### config.mk
export PLATFORM = ihp-sg13g2
export DESIGN_NAME = phy_dly_loader
export DESIGN_NICKNAME = d
export VERILOG_FILES = /design/src/rtl/phy_dly_loader.sv
export SDC_FILE = /design/constraint.sdc
export NUM_CORES = 1
export LEC_CHECK = 0
export BUFFER_PORTS_ARGS = -buffer_cell sg13g2_buf_2
export CAP_MARGIN = 20
export CORE_ASPECT_RATIO = 0.9
export CORE_MARGIN = 20
export CORE_UTILIZATION = 40
export CTS_CLUSTER_SIZE = 5
export DETAILED_ROUTE_END_ITERATION = 8
export GPL_ROUTABILITY_DRIVEN = 0
export SYNTH_ARGS = -nofsm -noshare
export SYNTH_HDL_FRONTEND = slang
export SYNTH_SLANG_ARGS = --single-unit
### constraint.sdc
create_clock -name clk_div -period 2 [get_ports clk_div]
set_input_delay 0.2 -clock clk_div [delete_from_list [all_inputs] [get_ports clk_div]]
set_output_delay 0.2 -clock clk_div [all_outputs]
set_load 0.05 [all_outputs]
### src/rtl/phy_dly_loader.sv
// Delay-programming sequencer for one DDR3 PHY byte lane.
// Keeps a shadow of the 19 per-lane IODELAY values with dirty bits. On
// request it sweeps the full address space, strobes ld_delay once per dirty
// entry, then pulses set so every new delay takes effect together.
module phy_dly_loader #(
    parameter int DLY_WIDTH  = 8,
    parameter int ADDR_WIDTH = 5
) (
    input  logic                  clk_div,
    input  logic                  rst_n,
    input  logic                  wr_en,
    input  logic [ADDR_WIDTH-1:0] wr_addr,
    input  logic [DLY_WIDTH-1:0]  wr_data,
    input  logic                  apply,
    input  logic                  apply_all,
    input  logic [ADDR_WIDTH-1:0] rd_addr,
    output logic [DLY_WIDTH-1:0]  rd_data,
    output logic                  busy,
    output logic                  done,
    output logic [ADDR_WIDTH-1:0] dly_addr,
    output logic [DLY_WIDTH-1:0]  dly_data,
    output logic                  ld_delay,
    output logic                  set
);

    localparam int DEPTH = 1 << ADDR_WIDTH;
    localparam logic [ADDR_WIDTH-1:0] PTR_LAST = ADDR_WIDTH'(DEPTH - 1);

    typedef enum logic [1:0] {
        ST_IDLE = 2'd0,
        ST_SCAN = 2'd1,
        ST_SET  = 2'd2,
        ST_DONE = 2'd3
    } state_t;

    state_t                 state_reg;
    logic [ADDR_WIDTH-1:0]  ptr_reg;
    logic [DEPTH-1:0]       dirty_reg;
    logic [DEPTH-1:0]       dirty_next;
    logic [DEPTH-1:0]       valid_mask;
    logic [DLY_WIDTH-1:0]   mem [DEPTH];
    logic                   wr_ok;

    // Outputs 0-9 (DQ0-7, DQS, DM) and inputs 16-24 (DQ0-7, DQS) exist in the lane
    genvar gi;
    generate
        for (gi = 0; gi < DEPTH; gi++) begin : g_valid
            assign valid_mask[gi] = (gi <= 9) || ((gi >= 16) && (gi <= 24));
        end
    endgenerate

    assign wr_ok = wr_en && valid_mask[wr_addr];

    // Dirty bookkeeping: a write landing on the entry being scanned wins, so it stays dirty
    always_comb begin
        dirty_next = dirty_reg;
        if ((state_reg == ST_IDLE) && apply_all) begin
            dirty_next = dirty_next | valid_mask;
        end
        if (state_reg == ST_SCAN) begin
            dirty_next[ptr_reg] = 1'b0;
        end
        if (wr_ok) begin
            dirty_next[wr_addr] = 1'b1;
        end
    end

    // Shadow storage; invalid addresses never store, so they read back as 0
    always_ff @(posedge clk_div) begin
        if (!rst_n) begin
            for (int i = 0; i < DEPTH; i++) begin
                mem[i] <= '0;
            end
        end else if (wr_ok) begin
            mem[wr_addr] <= wr_data;
        end
    end

    // Registered readback, no write bypass
    always_ff @(posedge clk_div) begin
        if (!rst_n) begin
            rd_data <= '0;
        end else begin
            rd_data <= mem[rd_addr];
        end
    end

    // Sweep sequencer with registered byte-lane outputs
    always_ff @(posedge clk_div) begin
        if (!rst_n) begin
            state_reg <= ST_IDLE;
            ptr_reg   <= '0;
            dirty_reg <= '0;
            dly_addr  <= '0;
            dly_data  <= '0;
            ld_delay  <= 1'b0;
            set       <= 1'b0;
            busy      <= 1'b0;
            done      <= 1'b0;
        end else begin
            dirty_reg <= dirty_next;
            ld_delay  <= 1'b0;
            set       <= 1'b0;
            done      <= 1'b0;
            case (state_reg)
                ST_IDLE: begin
                    if (apply || apply_all) begin
                        state_reg <= ST_SCAN;
                        ptr_reg   <= '0;
                        busy      <= 1'b1;
                    end
                end
                ST_SCAN: begin
                    if (dirty_reg[ptr_reg]) begin
                        dly_addr <= ptr_reg;
                        dly_data <= mem[ptr_reg];
                        ld_delay <= 1'b1;
                    end
                    ptr_reg <= ptr_reg + 1'b1;
                    if (ptr_reg == PTR_LAST) begin
                        state_reg <= ST_SET;
                    end
                end
                ST_SET: begin
                    set       <= 1'b1;
                    state_reg <= ST_DONE;
                end
                ST_DONE: begin
                    done      <= 1'b1;
                    busy      <= 1'b0;
                    state_reg <= ST_IDLE;
                end
                default: begin
                    state_reg <= ST_IDLE;
                    busy      <= 1'b0;
                end
            endcase
        end
    end

endmodule

==> out/qor.csv <==
metric,value,unit
Final Cycle Share,86.65,%
most frequent cells after synthesis,"dfrbpq_1, inv_1, a22oi_1, mux4_1, nor2_1",
Tmin final,1.733,ns
skew final,0.006854,ns
critical path peak fanout,8,
cts repair resizes,0,
Post-Route WL,51.89,mm
synth top area cells,"dfrbpq_1, mux4_1, a22oi_1",
R2R cell count,9,
max-slew violations,0,
Tapcells,0,
Worst Slack Setup Final,0.2670,ns
io pins,48,
setup violators final,0,
fill count,2948,
antenna-violating nets left,0,
TritonCTS Buffers,53,
Total GRT Usage,9.112,%
clock share of power,45.2,%
RSZ-0062 raised after global routing,false,
Clock transition at path regs,0.02,ns
Rows,57,
max cap viols,0,
CTS sink count,216,
worst-margin pin slew,0.5924,ns
Mapped Cells,1155,
switching power total,1.932,mW
HP Class,in -> reg,
f_max,577.0,MHz
"FF+latch count, synth",216,
Largest register FFs,152,
top cell type by total area after synthesis,dfrbpq_1,
initial antenna violation count,0,
crit path DAT,1.93,ns
Synth top area share,49.45,%
max-fanout violation count,0,
WL/cell,34.20,um
critical path type,reg -> reg,
reg2reg start,ptr_reg[1],
vias in the first global route,9898,
sequential share of power,49.9,%
Worst-Skew Late Latency,0.32,ns
clock root buffer,buf_8,
Synth Warn #,1,
largest net degree at the start of global routing,9,
die width,283.9,um
reg-to-reg setup timing slack,0.27,ns
status,completed,
share of cells above drive strength 1,11.07,%
Final Hold Vio Count,0,
Core ar.,52430,um2
endpoint class of the critical path,register,
Initial Util,40.82,%
Post-CTS Setup Repair Bufs,0,
synthesized cell area,21410,um2
worst hold start,wr_data[0],
Vias/cell,6.329,
Die ar.,73650,um2
Reg2Reg Capture Point,dly_addr[1],
H-Tree Depth,3,
average size of a mapped cell,18.53,um2
Pint,9.994,mW
PD cells,461.5,nW/um2
DRT Pass-1 Iters,5,
WHS Path Cells,3,
Layout Nets,1536,
DRC viols,0,
area delta synth->final,20.74,%
Slew headroom,76.38,%
Port Buffer Count,47,
# hold bufs at CTS,0,
sequential area share after synthesis,49.45,%
pre-CTS setup slack,0.2471,ns
final global-route overflow total,0,
Leakage,1813,nW
Sw Ratio,16.19,%
Critical Path RT,2.20,ns
Ant. Diodes,0,
Die Ht,259.5,um
crit start category,register,
detailed placement HPWL,40.28,mm
first-pass GRT wire length,76.41,mm
Comb pwr share,4.9,%
Synth cell types,38,
"count leader, synth",dfrbpq_1,
total number of vias,9601,
Clock Tree Buf Depth,3,
prevailing post-synth register cell,dfrbpq_1,
Peak supply drop,0.009990,V
TritonCTS clock tree,done,
Worst Hold Endpoint,mem[9][0],
DR iter-0 viols,459,
TNS Setup,0,ns
area by class of cell:
type	count	area (um2)	share of cell area (%)
sequential	216	10580	40.94
tie	216	1568	6.065
inverter	159	870.9	3.370
clock buffer	58	2413	9.337
clock inverter	1	5.443	0.02106
multi-input combinational	684	8912	34.48
timing repair buffer	183	1495	5.785
stage by stage:
stage	cell area, um2	cells	hold slack, ns	utilization (%)	total power, mW
after floorplan	22970	1370	0.2484	-	6.420
after global placement	23430	1458	0.2672	44.68	6.554
after detailed placement	23430	1458	0.2629	44.68	6.560
after CTS	25850	1517	0.08603	49.29	11.95
after global routing	25850	1517	0.09198	49.29	12.17
final	25850	1517	0.1182	49.29	11.93
how the worst max path moves through the flow:
stage / startpoint / slack (ns) / endpoint
2_1_floorplan: ptr_reg[1] / 0.70 / dly_data[4]
3_3_place_gp: ptr_reg[1] / 0.32 / dly_addr[1]
3_5_place_dp: ptr_reg[1] / 0.25 / dly_addr[1]
4_1_cts: ptr_reg[1] / 0.26 / dly_addr[0]
5_1_grt: ptr_reg[1] / 0.15 / dly_addr[2]
6_report: ptr_reg[1] / 0.27 / dly_addr[1]
power by group through the flow:
| stage | Clock, mW | Sequential [mW] | Combinational, mW |
|---|---|---|---|
| floorplan | 0 | 5.99 | 0.432 |
| finish | 5.39 | 5.95 | 0.582 |
| detailed placement | 0 | 6.00 | 0.564 |
| global placement | 0 | 6.00 | 0.558 |
| global route | 5.59 | 5.96 | 0.623 |
| CTS | 5.43 | 5.95 | 0.566 |
kinds of logic (layout without fill, tap and decap cells):
family / after synthesis / in the layout / share of synthesized area [%]
buffers and inverters: 254 / 401 / 8.902
AO/OA/AOI/OAI: 270 / 270 / 13.23
flip-flops: 216 / 216 / 49.45
AND/OR/NAND/NOR: 299 / 299 / 12.57
multiplexers: 115 / 115 / 15.81
other: 1 / 216 / 0.03391
cells in the final DEF, fill, tap and decap left out, types with 7 or more instances in the layout:
cell type and count:
dfrbpq_1 216, tiehi 216, inv_1 157, a22oi_1 148, buf_1 116, mux4_1 65
nor2_1 62, buf_2 62, nand2_1 56, o21ai_1 52, mux2_1 50, buf_16 48
a21oi_1 45, and2_1 39, nand3_1 32, nand4_1 19, nand2b_1 19, or2_1 18
nor2_2 13, buf_8 12, nor2b_1 10, nand2_2 9, a21o_1 9, a221oi_1 8
a21oi_2 7
worst max-delay path, cell delays in order (launching register included):
cell and delay (ns):
dfrbpq_1 0.29, buf_8 0.14, buf_1 0.14, mux2_1 0.20, nand4_1 0.07, nand3_1 0.09
o21ai_1 0.11, a21o_2 0.21, buf_1 0.18, mux2_1 0.19
routing by layer:
layer | wire length [um] | vias up | track usage [%] | part of all wire [%]
Metal2 | 24370 | 4496 | 20.54 | 47
Metal4 | 2319 | 2 | 0.4281 | 4.5
Metal5 | 0 | - | 0 | 0
Metal1 | - | 4814 | - | -
Metal3 | 25200 | 289 | 15.93 | 49
No activity file was read; power rests on OpenSTA's default activity.
